<file path="src/rtl/io_responder.sv">
// io_responder: answers CPU IO requests. IN stalls the CPU until the operator
// presses the insert key and then returns the switch value. OUT shows the CPU
// data word as four decimal digits on HEX3..HEX0.
module io_responder #(
  parameter int DATA_WIDTH = 32,
  parameter int SW_WIDTH   = 18,
  parameter int DEB_CYCLES = 4
) (
  input  logic                  clock,
  input  logic                  reset_n,
  input  logic [1:0]            opIo,
  input  logic [SW_WIDTH-1:0]   switches,
  input  logic                  button,
  input  logic [DATA_WIDTH-1:0] dataOut,
  output logic [DATA_WIDTH-1:0] sIo,
  output logic                  waitFlag,
  output logic [27:0]           displays,
  output logic                  busy
);

  // Input FSM
  //   state     | meaning
  //   S_IDLE    | no IN pending
  //   S_ARMED   | IN pending, waiting for a fresh key press
  //   S_ACK     | one cycle: sIo valid, CPU released
  //   S_RELEASE | waiting for the key to be let go before re-arming
  typedef enum logic [1:0] {S_IDLE, S_ARMED, S_ACK, S_RELEASE} in_state_t;

  // Display converter phases
  typedef enum logic [1:0] {C_IDLE, C_SHIFT, C_WRITE, C_DASH} conv_t;

  localparam logic [1:0] OP_IN  = 2'b01;
  localparam logic [1:0] OP_OUT = 2'b10;

  localparam int             DCW      = (DEB_CYCLES > 1) ? $clog2(DEB_CYCLES) : 1;
  localparam logic [DCW-1:0] DEB_LOAD = DCW'(DEB_CYCLES - 1);

  localparam logic [6:0] SEG_ZERO = 7'b0000001;
  localparam logic [6:0] SEG_DASH = 7'b1111110;

  function automatic logic [6:0] seg7(input logic [3:0] d);
    case (d)
      4'd0:    return 7'b0000001;
      4'd1:    return 7'b1001111;
      4'd2:    return 7'b0010010;
      4'd3:    return 7'b0000110;
      4'd4:    return 7'b1001100;
      4'd5:    return 7'b0100100;
      4'd6:    return 7'b0100000;
      4'd7:    return 7'b0001111;
      4'd8:    return 7'b0000000;
      4'd9:    return 7'b0000100;
      default: return SEG_DASH;
    endcase
  endfunction

  // ---------------------------------------------------------------- reset
  logic rst_meta_q, rst_meta_d, rst_sync_q, rst_sync_d;
  logic rst_int_n;

  // Release of the internal reset is re-timed to the clock; assertion stays asynchronous.
  always_comb begin
    rst_meta_d = 1'b1;
    rst_sync_d = rst_meta_q;
  end

  // Reset synchronizer flops.
  always_ff @(posedge clock or negedge reset_n) begin
    if (!reset_n) begin
      rst_meta_q <= 1'b0;
      rst_sync_q <= 1'b0;
    end else begin
      rst_meta_q <= rst_meta_d;
      rst_sync_q <= rst_sync_d;
    end
  end

  assign rst_int_n = rst_sync_q;

  // ---------------------------------------------------------------- button
  logic           sync1_q, sync1_d, sync2_q, sync2_d;
  logic           btn_q, btn_d, press_q, press_d;
  logic [DCW-1:0] deb_cnt_q, deb_cnt_d;

  // Debounce: btn follows the synchronized key only after it has differed for DEB_CYCLES cycles.
  always_comb begin
    sync1_d   = button;
    sync2_d   = sync1_q;
    btn_d     = btn_q;
    press_d   = 1'b0;
    deb_cnt_d = DEB_LOAD;
    if (sync2_q != btn_q) begin
      if (deb_cnt_q == '0) begin
        btn_d   = sync2_q;
        press_d = sync2_q;
      end else begin
        deb_cnt_d = deb_cnt_q - 1'b1;
      end
    end
  end

  // Button path registers.
  always_ff @(posedge clock or negedge rst_int_n) begin
    if (!rst_int_n) begin
      sync1_q   <= 1'b0;
      sync2_q   <= 1'b0;
      btn_q     <= 1'b0;
      press_q   <= 1'b0;
      deb_cnt_q <= DEB_LOAD;
    end else begin
      sync1_q   <= sync1_d;
      sync2_q   <= sync2_d;
      btn_q     <= btn_d;
      press_q   <= press_d;
      deb_cnt_q <= deb_cnt_d;
    end
  end

  // ---------------------------------------------------------------- input FSM
  in_state_t             state_q, state_d;
  logic [DATA_WIDTH-1:0] sio_q, sio_d;
  logic                  is_in;

  assign is_in = (opIo == OP_IN);

  // Input FSM state register and captured switch value.
  always_ff @(posedge clock or negedge rst_int_n) begin
    if (!rst_int_n) begin
      state_q <= S_IDLE;
      sio_q   <= '0;
    end else begin
      state_q <= state_d;
      sio_q   <= sio_d;
    end
  end

  // Input FSM next state; only a press seen while armed satisfies the request.
  always_comb begin
    state_d = state_q;
    case (state_q)
      S_IDLE:    if (is_in) state_d = S_ARMED;
      S_ARMED: begin
        if (!is_in)       state_d = S_IDLE;
        else if (press_q) state_d = S_ACK;
      end
      S_ACK:     state_d = btn_q ? S_RELEASE : S_IDLE;
      S_RELEASE: if (!btn_q) state_d = S_IDLE;
      default:   state_d = S_IDLE;
    endcase
  end

  // Input FSM outputs: stall everywhere except the ACK cycle, capture on the accepting press.
  always_comb begin
    waitFlag = is_in && (state_q != S_ACK);
    sio_d    = sio_q;
    if ((state_q == S_ARMED) && is_in && press_q) sio_d = DATA_WIDTH'(switches);
  end

  assign sIo = sio_q;

  // ---------------------------------------------------------------- display converter
  conv_t       phase_q, phase_d;
  logic [3:0]  shift_cnt_q, shift_cnt_d;
  logic [13:0] bin_q, bin_d;
  logic [15:0] bcd_q, bcd_d, bcd_adj;
  logic [27:0] disp_q, disp_d;
  logic        out_load, out_range;

  assign out_load  = (opIo == OP_OUT);
  assign out_range = (dataOut > DATA_WIDTH'(9999));

  // Converter registers.
  always_ff @(posedge clock or negedge rst_int_n) begin
    if (!rst_int_n) begin
      phase_q     <= C_IDLE;
      shift_cnt_q <= '0;
      bin_q       <= '0;
      bcd_q       <= '0;
      disp_q      <= {4{SEG_ZERO}};
    end else begin
      phase_q     <= phase_d;
      shift_cnt_q <= shift_cnt_d;
      bin_q       <= bin_d;
      bcd_q       <= bcd_d;
      disp_q      <= disp_d;
    end
  end

  // Converter sequencing: a new OUT always restarts, 14 shifts then one write.
  always_comb begin
    phase_d     = phase_q;
    shift_cnt_d = shift_cnt_q;
    if (out_load) begin
      phase_d     = out_range ? C_DASH : C_SHIFT;
      shift_cnt_d = 4'd13;
    end else begin
      case (phase_q)
        C_SHIFT: begin
          if (shift_cnt_q == 4'd0) phase_d = C_WRITE;
          else                     shift_cnt_d = shift_cnt_q - 4'd1;
        end
        C_WRITE, C_DASH: phase_d = C_IDLE;
        default:         phase_d = C_IDLE;
      endcase
    end
  end

  // Double-dabble datapath and display update.
  always_comb begin
    bcd_adj = bcd_q;
    for (int i = 0; i < 4; i++) begin
      if (bcd_q[4*i +: 4] >= 4'd5) bcd_adj[4*i +: 4] = bcd_q[4*i +: 4] + 4'd3;
    end
    bin_d  = bin_q;
    bcd_d  = bcd_q;
    disp_d = disp_q;
    if (out_load) begin
      bin_d = dataOut[13:0];
      bcd_d = '0;
    end else begin
      case (phase_q)
        C_SHIFT: begin
          bcd_d = (bcd_adj << 1) | {15'd0, bin_q[13]};
          bin_d = bin_q << 1;
        end
        C_WRITE: disp_d = {seg7(bcd_q[15:12]), seg7(bcd_q[11:8]), seg7(bcd_q[7:4]), seg7(bcd_q[3:0])};
        C_DASH:  disp_d = {4{SEG_DASH}};
        default: ;
      endcase
    end
  end

  assign displays = disp_q;
  assign busy     = (phase_q != C_IDLE);

endmodule
</file>
<file path="config.mk">
export PLATFORM = ihp-sg13g2
export DESIGN_NAME = io_responder
export DESIGN_NICKNAME = d
export VERILOG_FILES = /design/src/rtl/io_responder.sv
export SDC_FILE = /design/constraint.sdc
export NUM_CORES = 1
export LEC_CHECK = 0
export BUFFER_PORTS_ARGS = -buffer_cell sg13g2_buf_2
export CORE_MARGIN = 35
export CORE_UTILIZATION = 55
export CTS_CLUSTER_SIZE = 8
export DETAILED_ROUTE_END_ITERATION = 8
export MAX_ROUTING_LAYER = Metal4
export PLACE_DENSITY = 0.9
export REMOVE_ABC_BUFFERS = 1
export SLEW_MARGIN = 5
export SYNTH_ARGS = -nofsm -noshare
export SYNTH_HDL_FRONTEND = slang
export SYNTH_SLANG_ARGS = --single-unit
</file>
<file path="constraint.sdc">
create_clock -name clock -period 2.2 [get_ports clock]
set_input_delay 0.22 -clock clock [delete_from_list [all_inputs] [get_ports clock]]
set_output_delay 0.22 -clock clock [all_outputs]
set_load 0.05 [all_outputs]
</file>
-- Word level (Yosys, flattened, before mapping)
Memory sizes are Yosys's and may differ from the RTL's.
Index checks and enable logic that the tools add are counted.
- add/sub/neg operators: 6
- $mul: 0
- divide/modulo/power cells: 0
- $lt $le $gt $ge: 5
- equal/unequal tests: 15
- shifts and indexed selects: 0
- muxes and demuxes: 26
- bitwise gates (word level): 2
- reductions and logical operators: 13
- operators with widths (operator ; number):
    28-bit case mux with 2 select lines ; 1
    32-bit by 14-bit > comparator with 1-bit output (second input constant) ; 1
    16-bit two-way mux ; 2
    14-bit two-way mux ; 2
    4-bit two-way mux ; 6
    2-bit two-way mux ; 11
    4-bit by 3-bit >= comparator with 1-bit output (second input constant) ; 4
    16-bit by 1-bit bitwise OR with 16-bit output ; 1
    4-bit by 2-bit adder with 4-bit output (second input constant) ; 3
    2-bit equality test (second input constant) ; 5
    2-bit inequality test (second input constant) ; 4
    2-bit case mux with 4 select lines ; 1
    2-bit by 1-bit equality test with 1-bit output (second input constant) ; 3
    3-bit inequality test (second input constant) ; 2
    2-bit AND reduction ; 3
    2-bit nonzero test ; 3
    2-bit zero test ; 2
    4-bit zero test ; 1
    4-bit by 1-bit subtractor with 4-bit output (second input constant) ; 1
    3-bit by 2-bit adder with 3-bit output (second input constant) ; 1
    1-bit logical AND ; 3
    3-bit two-way mux ; 1
    3-bit AND reduction ; 1
    1-bit two-way mux ; 2
    other kinds (3) ; 3
- bits in registers: 92
- latch bits: 0
- RAM bits: 0
- bits in read-only memories: 448
- input port bits: 55
- output and inout port bits: 62
- memories kept: 4
- memory list (memory ; words ; bits a word ; read ports ; clocked after Yosys merged registers in ; write ports ; line ; RTL):
    (name not given) ; 16 ; 7 ; 1 ; 0 ; 0 ; 42 ; case (d)
    (name not given) ; 16 ; 7 ; 1 ; 0 ; 0 ; 42 ;
    (name not given) ; 16 ; 7 ; 1 ; 0 ; 0 ; 42 ;
    (name not given) ; 16 ; 7 ; 1 ; 0 ; 0 ; 42 ;

-- Longest topological paths before layout
Gate-level depths: netlist of the first run.
- depth after elaboration: 5
- gate-level depth with buffers: 7
- gate-level depth less buffers: 4

-- Least setup slack after synthesis of the first run
No wires, ideal clock.
- kind: input-to-reg
- from: input port opIo[1]
- to: register sio_q[10] (netlist: sIo[10])
- arrival: 819 ps
- required time: 2077 ps
- slack: 1257 ps
- cell stages on the path: 6
- path through: nand2b_2 -> or2_2 -> nor2b_2 -> buf_8 -> buf_16 -> mux2_1
- cells in the longest elaborated chain, start to end: 3
- RTL lines (item ; line ; RTL):
    start, declared ; 11 ; input logic [1:0] opIo,
    2-bit by 1-bit equality test with 1-bit output ; 124 ; assign is_in = (opIo == OP_IN);
    1-bit logical AND (2 in a row) ; 156 ; if ((state_q == S_ARMED) && is_in && press_q) sio_d = DATA_WIDTH'(switches);
    end signal, assigned ; 133 ; sio_q <= sio_d;
    end, declared ; 121 ; logic [DATA_WIDTH-1:0] sio_q, sio_d;
No other way between the ends.
A chain may end at the register's enable or synchronous reset.

-- Worst setup path after layout of the first run
- from: register phase_q[0]
- to: register bin_q[9]
- cells in the longest elaborated chain, start to end: 2
- RTL lines (item ; line ; RTL):
    start, declared ; 162 ; conv_t phase_q, phase_d;
    start signal, assigned ; 181 ; phase_q <= phase_d;
    2-bit by 1-bit equality test with 1-bit output ; 221 ; case (phase_q)
    2-bit nonzero test (no line) ; n/a ;
    end signal, assigned ; 183 ; bin_q <= bin_d;
    end, declared ; 164 ; logic [13:0] bin_q, bin_d;
No other way between the ends.

==> run metrics, run 1 <==
maxcap violations 0; max-slew violation count 0; status finished, violations left; DRC marker count from the first detailed-route iteration ~190; most frequent cells in the layout 105 x buf_2, 92 x dfrbpq_1, 54 x buf_1, 46 x o21ai_1, 43 x a21oi_1; reg2reg end bin_q[9]; H-Tree Depth 4; failing checks fanout limit; f_max 784 MHz; RePlAce Congestion 0.732; Die X 196 um; full die area 38,300 um^2; via count around 3,800; Initial Util 57.4%; max-fanout violation count 1; HP Class primary input to async pin; RSZ-0062 raised after global routing false; Reg power frac a little over half; leading area contributor after synthesis dfrbpq_1; fraction of power spent switching nets between 20% and 30%; Site Rows 32; Internal 0.00396 W; final instance area between 9000 and 10,000 um^2; Startpoint Class flip-flop; crit-path max cell delay approximately 0.26 ns; Final Hold Fails 0; worst relative slew slack between 80% and 90%; Avg Vias per Cell about 6.0; Bufs on Longest Clock Path 2; post-CTS sizing 0; origin of the critical flop-to-flop path phase_q[0]; Syn Area/Cell 17.6 um^2; Final Cycle Share approximately 58%; vias in the first global route between 3,000 and 4,000; Fin Clk Skew ~0.003 ns; Power Density roughly 570 nW/um^2; Ports between 100 and 150; Seq/Total Area, Yosys approximately half; Avg WL per Cell ~28 um; gate count of the mapped netlist approximately 500; WP data arrival around 1.5 ns; Final nets approximately 700; Power, Total around 0.0056 W; CTS root buffer buf_4; most common cell after layout, fill and taps aside buf_2; CP Cell Sequence nor2b_2 > buf_1 > buf_1 > mux2_1 > mux2_1; CTS Sinks 92; compound-gate portion of the synthesized area about 13%; Crit path max-delay family buffers and inverters; Setup Viol. Count Final 0; initial antenna violation count 0; post-synthesis register bit count 92; simple-gate share of the synthesized area between 10 and 15%; Slew @ Worst Pin around 0.28 ns; xor/xnor cell area share of the yosys netlist less than 1%; CTS clock-pin slew for the worst setup and hold paths around 0.030 ns; Lkg Pwr approximately 390 nW; die height about 200 um; hpwl dp about 14 mm; Final ANT Viol Nets 0; share of cells above drive strength 1 roughly 22%; Synth Cell Area between 8000 and 9000 um^2; Worst Path Max Fanout 8; Synth cell types 38; Synth Warn # 1; CP max-delay cell dfrbpq_1; grt ovf 0; Tap Count 0; largest net degree at the start of global routing 17; CORE AREA between 15,000 and 20,000 um^2; Post-CTS Setup Inserts 0; largest family of logic cells by synthesized area simple AND/OR/NAND/NOR gates; CTS tree built; worst path buffer plus inverter count 2; # fillers about 740; first-pass GRT wire length 26.6 mm; WL final 17.6 mm; # DRC 0; FF-to-FF setup slack between 0.9 and 1 ns; Logic pwr share between 20% and 30%; top cell type's share of synthesized area around half; clock network power share between 10% and 20%; NetSw between 0.0015 and 0.002 W; area post-placement approximately 9500 um^2; first drt pass iteration count 4; Total GRT Usage around 8.3%; post-synthesis mux area share under 10%; kind of end point of the critical path flip-flop; Antenna diodes 0; Final Util around two thirds; cells on worst reg2reg path 5; PortBufs between 100 and 150; Clk Latency, worst-skew pair ~0.33 ns; Area Growth Syn to Fin 13.7%; Worst Path Class, Setup flip-flop to flip-flop; setup tns final 0 ns; Tmin final between 1 and 1.5 ns; Data required, critical path 2.41 ns; largest cells by area after synthesis dfrbpq_1 52%, mux2_1 7.5%, o21ai_1 4.8%, a21oi_1 4.5%, nand2_1 2.7%; Peak VDD IR around 9 mV; Inserted Clock Buffers 17
[repair_timing]
action,CTS,global route
hold buffers,1,0
setup endpoints to repair,0,0
hold endpoints to repair,1,0
[logic make-up (layout without fill, tap and decap cells)]
kind of cell | count (synthesis) | count (layout)
XOR/XNOR | 5 | 5
AO/OA/AOI/OAI | 114 | 114
flip-flops | 92 | 92
other | 2 | 15
AND/OR/NAND/NOR | 143 | 143
buffers and inverters | 93 | 219
multiplexers | 45 | 45
[worst max-delay path by stage]
stage	startpoint	cells past startpoint	slack (ns)	to
CTS	phase_q[0]	3	0.90	busy
global route	phase_q[0]	3	0.84	busy
finish	phase_q[0]	5	0.92	bin_q[9]
global placement	opIo[1]	7	0.82	sIo[0]
floorplan	rst_int_n	0	0.30	bcd_q[0]
detailed placement	opIo[1]	7	0.77	sIo[4]
[power by group through the flow]
stage,registers (W),clock network (W),logic [W]
after floorplan,0.00340,0,0.000746
after global placement,0.00303,0,0.00156
after detailed placement,0.00305,0,0.00161
after CTS,0.00303,0.000975,0.00163
after global routing,0.00307,0.00103,0.00177
final,0.00303,0.000950,0.00162
[state kept, by name (all words and copies together), names as in the netlist]
signal and cells:
displays 28, sIo 18, bcd_q 16, bin_q 14, shift_cnt_q 4, deb_cnt_q 2, phase_q 2, state_q 2
btn_q 1, press_q 1, rst_int_n 1, rst_meta_q 1, sync1_q 1, sync2_q 1
[metal layers]
metal	track usage (%)	wire length (um)
Metal2	14.7	9060
Metal3	9.89	8010
Metal5	-	0
Metal4	0	535
[stage by stage]
step,instances,hold WS [ns],setup slack [ns]
detailed placement,611,0.185,0.772
floorplan,452,0.184,0.297
global route,633,0.0235,0.837
finish,633,0.0565,0.924
global placement,611,0.185,0.817
CTS,633,0.0344,0.902
[synth_stat cells (all sizes together)]
| library cell | count |
|---|---|
| nor4 | 10 |
| nand2b | 15 |
| nand3 | 10 |
| a22oi | 21 |
| or4 | 2 |
| buf | 55 |
| tiehi | 1 |
| nand3b | 3 |
| or3 | 1 |
| mux2 | 45 |
| and2 | 3 |
| a21oi | 43 |
| xnor2 | 5 |
| dfrbpq | 92 |
| nor3 | 15 |
| a21o | 1 |
| and3 | 3 |
| inv | 38 |
| and4 | 1 |
| tielo | 1 |
| or2 | 7 |
| a221oi | 3 |
| o21ai | 46 |
| nor2 | 31 |
| nand2 | 33 |
| nor2b | 9 |
[final cells by class]
cell class / instances / area [um^2] / area share (%)
clock inverter: 4 / 21.8 / 0.220
inverter: 38 / 207 / 2.09
timing repair buffer: 160 / 1360 / 13.7
multi-input combinational: 307 / 3300 / 33.3
clock buffer: 17 / 392 / 3.96
tie: 15 / 109 / 1.10
sequential: 92 / 4510 / 45.5
(Power assumes the default switching activity.)
==> run 2: changes to the inputs <==
==> constraint.sdc (replaced) <==
create_clock -name clock -period 1.2 [get_ports clock]
set_input_delay 0.12 -clock clock [delete_from_list [all_inputs] [get_ports clock]]
set_output_delay 0.12 -clock clock [all_outputs]
set_load 0.05 [all_outputs]
==> run 2 against run 1 <==
  * The flow still finishes with violations (fanout limit)
  * Utilization up 4.7 points
  * Worst setup slack worse by 0.81 ns
  * Die area unchanged
  * Final cell count up 7.6%
  * Worst hold slack better by 0.024 ns
  * Register-to-register slack worse by 0.81 ns
  * Critical path type is now flip-flop to async pin
  * Largest cell class unchanged
==> run metrics, run 2 (synthesized netlist as in run 1, its figures left out) <==
CTS root buffer buf_4 (unchanged); Avg Vias per Cell 6.09 (was 6.02); WL final 19.5 mm (was 17.6 mm); die height 196 um (unchanged); Area Growth Syn to Fin 22.0% (was 13.7%); Site Rows 32 (unchanged); CORE AREA 15,200 um^2 (unchanged); WP data arrival 1.24 ns (was 1.49 ns); most common cell after layout, fill and taps aside buf_2 (unchanged); Worst Path Class, Setup flip-flop to async pin (was flip-flop to flip-flop); post-CTS sizing 0 (unchanged); Slew @ Worst Pin 0.266 ns (was 0.282 ns); failing checks fanout limit (unchanged); Tap Count 0 (unchanged); Power Density 980 nW/um^2 (was 565 nW/um^2); crit-path max cell delay 0.34 ns (was 0.26 ns); area post-placement 9650 um^2 (was 9470 um^2); placed cells 626 (was 611); Avg WL per Cell 28.6 um (was 27.8 um); Antenna diodes 0 (unchanged); Lkg Pwr 365 nW (was 394 nW); WP depth 3 (was 5); CP most frequent cell buf_1; Tmin final 1.09 ns (was 1.28 ns); initial antenna violation count 0 (unchanged); Final ANT Viol Nets 0 (unchanged); CP Cell Sequence buf_8 > buf_1 > buf_1 (was nor2b_2 > buf_1 > buf_1 > mux2_1 > mux2_1); kind of end point of the critical path async pin (was flip-flop); Setup Viol. Count Final 0 (unchanged); Initial Util 57.4% (unchanged); Final nets 734 (was 686); vias in the first global route 4,156 (was 3,819); f_max 920 MHz (was 784 MHz); Final Hold Fails 0 (unchanged); CTS clock-pin slew for the worst setup and hold paths 0.04 ns (was 0.03 ns); CTS Sinks 92 (unchanged); RSZ-0062 raised after global routing false (unchanged); worst relative slew slack 89.4% (was 88.8%); Worst Setup SP rst_int_n (was phase_q[0]); setup tns final 0 ns (unchanged); Ports 117 (unchanged); Finished Layout Cells 681 (was 633); Metal3 WL post-DR 8.13 mm (was 8.01 mm); Startpoint Class flip-flop (unchanged); cells on worst reg2reg path 3 (was 5); Inserted Clock Buffers 17 (unchanged); RePlAce Congestion 0.732 (about the same); origin of the critical flop-to-flop path rst_int_n (was phase_q[0]); Crit path max-delay family buffers and inverters (unchanged); share of cells above drive strength 1 22.5% (was 22.3%); CTS tree built (unchanged); Worst Min Path Start opIo[0]; worst path buffer plus inverter count 3 (was 2); max-fanout violation count 1 (unchanged); first-pass GRT wire length 29.7 mm (was 26.6 mm); Bufs on Longest Clock Path 2 (unchanged); Peak VDD IR 17.4 mV (was 9.19 mV); Fin Clk Skew 0.00529 ns (was 0.00294 ns); DRC marker count from the first detailed-route iteration 245 (was 185); # DRC 0 (unchanged); H-Tree Depth 4 (unchanged); Clk Latency, worst-skew pair 0.33 ns (about the same); full die area 38,300 um^2 (unchanged); Metal4 wire length 724 um (was 535 um); PortBufs 102 (unchanged); max FFs per register 28 (unchanged); Data required, critical path 1.35 ns (was 2.41 ns); maxcap violations 0 (unchanged); via count 4,145 (was 3,812); first drt pass iteration count 5 (was 4); Worst Path Max Fanout 8 (unchanged); Die X 196 um (unchanged); most frequent cells in the layout 113 x buf_2, 92 x dfrbpq_1, 57 x buf_1, 46 x o21ai_1, 43 x a21oi_1 (was 105 x buf_2, 92 x dfrbpq_1, 54 x buf_1, 46 x o21ai_1, 43 x a21oi_1); largest net degree at the start of global routing 17 (unchanged); HP Class primary input to flip-flop (was primary input to async pin); grt ovf 0 (unchanged); Final Cycle Share 90.6% (was 58.0%); Worst Hold Path Cells 3; hpwl dp 15.1 mm (was 14.5 mm); Metal2 Wirelength 10.6 mm (was 9.06 mm); Post-CTS Setup Inserts 0 (unchanged); max-slew violation count 0 (unchanged); Total GRT Usage 9.27% (was 8.34%); final instance area 10,600 um^2 (was 9900 um^2); status finished, violations left (unchanged); CP max-delay cell dfrbpq_1 (unchanged); # hold bufs at CTS 33 (was 1)
## run 2: cell count changes in the layout (fill, tap and decap cells not counted)
cell           before  now
buf_4               1    2
buf_2             105  113
dlygate4sd3_1       1   34
buf_8              16   19
buf_1              54   57
## run 2: report_power, final
group          internal, W  switching [W]
registers          0.00516       0.000411
clock network      0.00101       0.000740
logic              0.00117        0.00191
## run 2: path summary, 6_finish.rpt
kind | end | slack, ns
max | deb_cnt_q[1] | 0.11
min | bcd_q[15] | 0.08
max reg2reg | deb_cnt_q[1] | 0.11
min reg2reg | sync2_q | 0.20
max in group clock | bcd_q[11] | 0.12
min in group asynchronous | rst_int_n | 0.33
## run 2: worst reg2reg max path, stage by stage, from the launching register on
cell	delay, ns
dfrbpq_1	0.34
buf_8	0.14
buf_1	0.17
buf_1	0.25
## run 2: final cells by class
class	count	area, um^2
Inverter	38	207
Multi-Input combinational cell	307	3300
Clock inverter	4	21.8
Tie cell	15	109
Timing Repair Buffer	208	2080
Sequential cell	92	4510
Fill cell	680	4540
Clock buffer	17	392
## run 2: metal layers
metal	GRT usage, %	vias up	part of all wire [%]
Metal1	-	2103	-
Metal2	17.7	1900	55
Metal3	9.93	142	42
Metal4	0	0	3.7
Metal5	-	-	0
## run 2: per-stage QoR
stage | setup WS [ns] | power [W] | util [%] | hold WS, ns
global route | 0.0299 | 0.0109 | 70.1 | 0.0726
global placement | 0.139 | 0.00843 | 63.6 | 0.185
finish | 0.113 | 0.0104 | 70.1 | 0.0806
CTS | 0.120 | 0.0104 | 69.9 | 0.00252
floorplan | -0.703 | 0.00761 | - | 0.152
detailed placement | 0.0852 | 0.00860 | 63.7 | 0.191
==> run 3: changes to the inputs <==
--- a/config.mk
+++ b/config.mk
@@ -5,13 +5,14 @@
 export SDC_FILE = /design/constraint.sdc
 export NUM_CORES = 1
 export LEC_CHECK = 0
+export ABC_AREA = 1
 export BUFFER_PORTS_ARGS = -buffer_cell sg13g2_buf_2
 export CORE_MARGIN = 35
-export CORE_UTILIZATION = 55
+export CORE_UTILIZATION = 50
 export CTS_CLUSTER_SIZE = 8
 export DETAILED_ROUTE_END_ITERATION = 8
 export MAX_ROUTING_LAYER = Metal4
-export PLACE_DENSITY = 0.9
+export PLACE_DENSITY = 0.84
 export REMOVE_ABC_BUFFERS = 1
 export SLEW_MARGIN = 5
 export SYNTH_ARGS = -nofsm -noshare
==> run 3 against run 2 <==
  * The flow still finishes with violations (fanout limit)
  * Via count up 1.5%
  * Power fell by 1.5%
  * Cell area fell by 4.1%
  * First-iteration DRC count shrank 16%
  * Count of clock-buffer cells in the layout did not move
  * Area after synthesis shrank 5.7%
  * Synthesized cell count grew 13%
  * Worst setup slack improved by 0.0024 ns
  * Non-clock buffer count decreased by 27
  * Final cell count grew 7.3%
  * Die area rose by 2.4%
  * Combinational power shrank 6.8%
==> run metrics, run 3 <==
status finished, violations left (unchanged); failing checks fanout limit (unchanged); Worst Path Class, Setup flip-flop to flip-flop (was flip-flop to async pin); Metal3 WL post-DR 8.67 mm (was 8.13 mm); # fillers 786 (was 680); Ports 117 (unchanged); largest cells by area after synthesis dfrbpq_1 55%, nand2_1 9.8%, o21ai_1 6.4%, inv_1 5.5%, nor2_1 5.5% (was dfrbpq_1 52%, mux2_1 7.5%, o21ai_1 4.8%, a21oi_1 4.5%, nand2_1 2.7%); share of cells above drive strength 1 19.0% (was 22.5%); simple-gate share of the synthesized area 21.3% (was 15.0%); Lkg Pwr 426 nW (was 365 nW); Avg Vias per Cell 5.75 (was 6.09); Internal 0.00716 W (was 0.00735 W); NetSw 0.00310 W (was 0.00306 W); Primary FF master, synth dfrbpq_1 (unchanged); Synth Cell Area 8210 um^2 (was 8700 um^2); final instance area 10,200 um^2 (was 10,600 um^2); Tmin final 1.08 ns (was 1.09 ns); Tap Count 0 (unchanged); CTS clock-pin slew for the worst setup and hold paths 0.04 ns (about the same); Initial Util 51.5% (was 57.4%); first drt pass iteration count 4 (was 5); max-slew violation count 0 (unchanged); Final Hold Fails 0 (unchanged); RePlAce Congestion 0.695 (was 0.732); max FFs per register 28 (unchanged); most frequent cell after synthesis nand2_1 (was dfrbpq_1); Post-CTS Setup Inserts 0 (unchanged); Metal2 Wirelength 9.87 mm (was 10.6 mm); Antenna diodes 0 (unchanged); Setup Viol. Count Final 0 (unchanged); RSZ-0062 raised after global routing false (unchanged); Total GRT Usage 8.96% (was 9.27%); vias in the first global route 4,260 (was 4,156); post-synthesis mux area share 0% (was 9.57%); WP data arrival 1.30 ns (was 1.24 ns); Avg WL per Cell 26.2 um (was 28.6 um); Synth cell types 26 (was 38); CP max-delay cell dfrbpq_1 (unchanged); Syn Area/Cell 14.8 um^2 (was 17.6 um^2); DRC marker count from the first detailed-route iteration 205 (was 245); grt ovf 0 (unchanged); worst relative slew slack 91.2% (was 89.4%); xor/xnor cell area share of the yosys netlist 0.354% (was 0.834%); leading area contributor after synthesis dfrbpq_1 (unchanged); Slew @ Worst Pin 0.221 ns (was 0.266 ns); Clk Latency, worst-skew pair 0.33 ns (about the same); compound-gate portion of the synthesized area 12.8% (was 12.5%); HP Class primary input to flip-flop (unchanged); CTS tree built (unchanged); Final Cycle Share 90.4% (was 90.6%); Logic pwr share 28.0% (was 29.6%); first-pass GRT wire length 29.0 mm (was 29.7 mm); f_max 922 MHz (was 920 MHz); via count 4,206 (was 4,145); clock network power share 17.0% (was 16.9%); Reg power frac 55.0% (was 53.6%); die height 198 um (was 196 um); Bufs on Longest Clock Path 2 (unchanged); most common cell after layout, fill and taps aside nand2_1 (was buf_2); full die area 39,200 um^2 (was 38,300 um^2); Post-synth top cells 111 x nand2_1, 92 x dfrbpq_1, 83 x inv_1, 62 x nor2_1, 58 x o21ai_1 (was 92 x dfrbpq_1, 46 x o21ai_1, 43 x a21oi_1, 38 x inv_1, 36 x mux2_1); top cell type's share of synthesized area 54.9% (was 51.8%); most frequent cells in the layout 111 x nand2_1, 108 x buf_2, 92 x dfrbpq_1, 87 x inv_1, 62 x nor2_1 (was 113 x buf_2, 92 x dfrbpq_1, 57 x buf_1, 46 x o21ai_1, 43 x a21oi_1); CTS root buffer buf_4 (unchanged); largest family of logic cells by synthesized area simple AND/OR/NAND/NOR gates (unchanged); largest net degree at the start of global routing 17 (unchanged); CP Cell Sequence inv_4 > nor2_2 > buf_1 > nor2_2 > buf_1 > a22oi_1 > o21ai_1 (was buf_8 > buf_1 > buf_1); hpwl dp 15.0 mm (was 15.1 mm); CTS Sinks 92 (unchanged); Area Growth Syn to Fin 24.1% (was 22.0%); fraction of power spent switching nets 30.2% (was 29.4%); maxcap violations 0 (unchanged); Peak VDD IR 9.23 mV (was 17.4 mV); H-Tree Depth 4 (unchanged); Startpoint Class flip-flop (unchanged); area post-placement 9230 um^2 (was 9650 um^2); Worst Path Max Fanout 7 (was 8); Metal4 wire length 600 um (was 724 um); # DRC 0 (unchanged); crit-path max cell delay 0.26 ns (was 0.34 ns); Final ANT Viol Nets 0 (unchanged); Inserted Clock Buffers 17 (unchanged); Die X 198 um (was 196 um); Seq/Total Area, Yosys 54.9% (was 51.8%); WL final 19.1 mm (was 19.5 mm); Synth Warn # 1 (unchanged); CORE AREA 15,900 um^2 (was 15,200 um^2); Final nets 784 (was 734); FF-to-FF setup slack 0.12 ns (was 0.11 ns); Fin Clk Skew 0.00447 ns (was 0.00529 ns); max-fanout violation count 1 (unchanged); initial antenna violation count 0 (unchanged); Site Rows 33 (was 32); gate count of the mapped netlist 556 (was 494); post-synthesis register bit count 92 (unchanged); final hold slack 0.0407 ns (was 0.0806 ns); PortBufs 102 (unchanged); Data required, critical path 1.41 ns (was 1.35 ns); Power Density 1010 nW/um^2 (was 980 nW/um^2); kind of end point of the critical path flip-flop (was async pin)
## run 3: changes by cell type after synthesis, moves of 7 or more
cell      previous run  this run
a22oi_1             21        36
nor2_1              30        62
inv_1               38        83
mux2_1              36         0
nand2_1             32       111
mux2_2               9         0
a21oi_1             43        12
nand3_1             10        18
nor4_1               7         0
o21ai_1             46        58
nand2b_1            14         2
buf_2               19         6
## run 3: worst paths after layout
kind / startpoint / to / cells past startpoint
hold reg to reg: rst_meta_q / rst_int_n / 0
hold / removal: dataOut[5] / bin_q[5] / 3
max in group asynchronous: rst_int_n / bin_q[10] / 2
setup reg to reg: phase_q[0] / bcd_q[2] / 7
min in group asynchronous: reset_n / rst_meta_q / 2
setup / recovery: phase_q[0] / bcd_q[2] / 7
## run 3: power groups by stage
stage / clock network (W) / registers (W) / logic [W]
final: 0.00174 / 0.00564 / 0.00287
after global routing: 0.00189 / 0.00572 / 0.00316
after CTS: 0.00178 / 0.00565 / 0.00289
after detailed placement: 0 / 0.00568 / 0.00282
after global placement: 0 / 0.00565 / 0.00274
after floorplan: 0 / 0.00637 / 0.00115
## run 3: stage by stage
step	util [%]	total power, W	setup WS, ns	TNS, ns	instances
global route	63.9	0.0108	0.0416	0	731
finish	63.9	0.0103	0.116	0	731
detailed placement	58.0	0.00850	0.0578	0	677
floorplan	-	0.00752	-0.703	-63.24	529
global placement	58.0	0.00839	0.128	0	677
CTS	63.9	0.0103	0.104	0	731
## run 3: cell type report
cell class	instances	area (um^2)	area share (%)
Clock inverter	4	21.8	0.214
Clock buffer	17	392	3.85
Sequential cell	92	4510	44.3
Inverter	87	492	4.83
Tie cell	15	109	1.07
Multi-Input combinational cell	335	2830	27.8
Timing Repair Buffer	181	1830	18.0
## run 3: kinds of logic (layout without fill, tap and decap cells)
| logic type | after synthesis | count (layout) |
|---|---|---|
| and+or+nand+nor | 225 | 225 |
| buffers and inverters | 127 | 289 |
| AOI/OAI and AO/OA | 108 | 108 |
| DFF | 92 | 92 |
| other | 2 | 15 |
| xor gates and xnor gates | 2 | 2 |
## run 3: critical path: cells and delay by family, from the launching register on
family | cells | cell delay, ns
buffers and inverters | 3 | 0.35
DFF | 1 | 0.26
AOI/OAI and AO/OA | 2 | 0.18
and+or+nand+nor | 2 | 0.17
## run 3: what timing repair did
item,CTS,global route
resized for setup,0,1
hold buffers,33,0
setup endpoints to repair,0,1
hold endpoints to repair,35,0
## run 3: layer usage
layer | share of wire (%) | track usage, % | up-vias
Metal1 | - | - | 2163
Metal2 | 52 | 16.2 | 1925
Metal3 | 45 | 10.3 | 118
Metal4 | 3.1 | 0 | 0
Metal5 | 0 | - | -
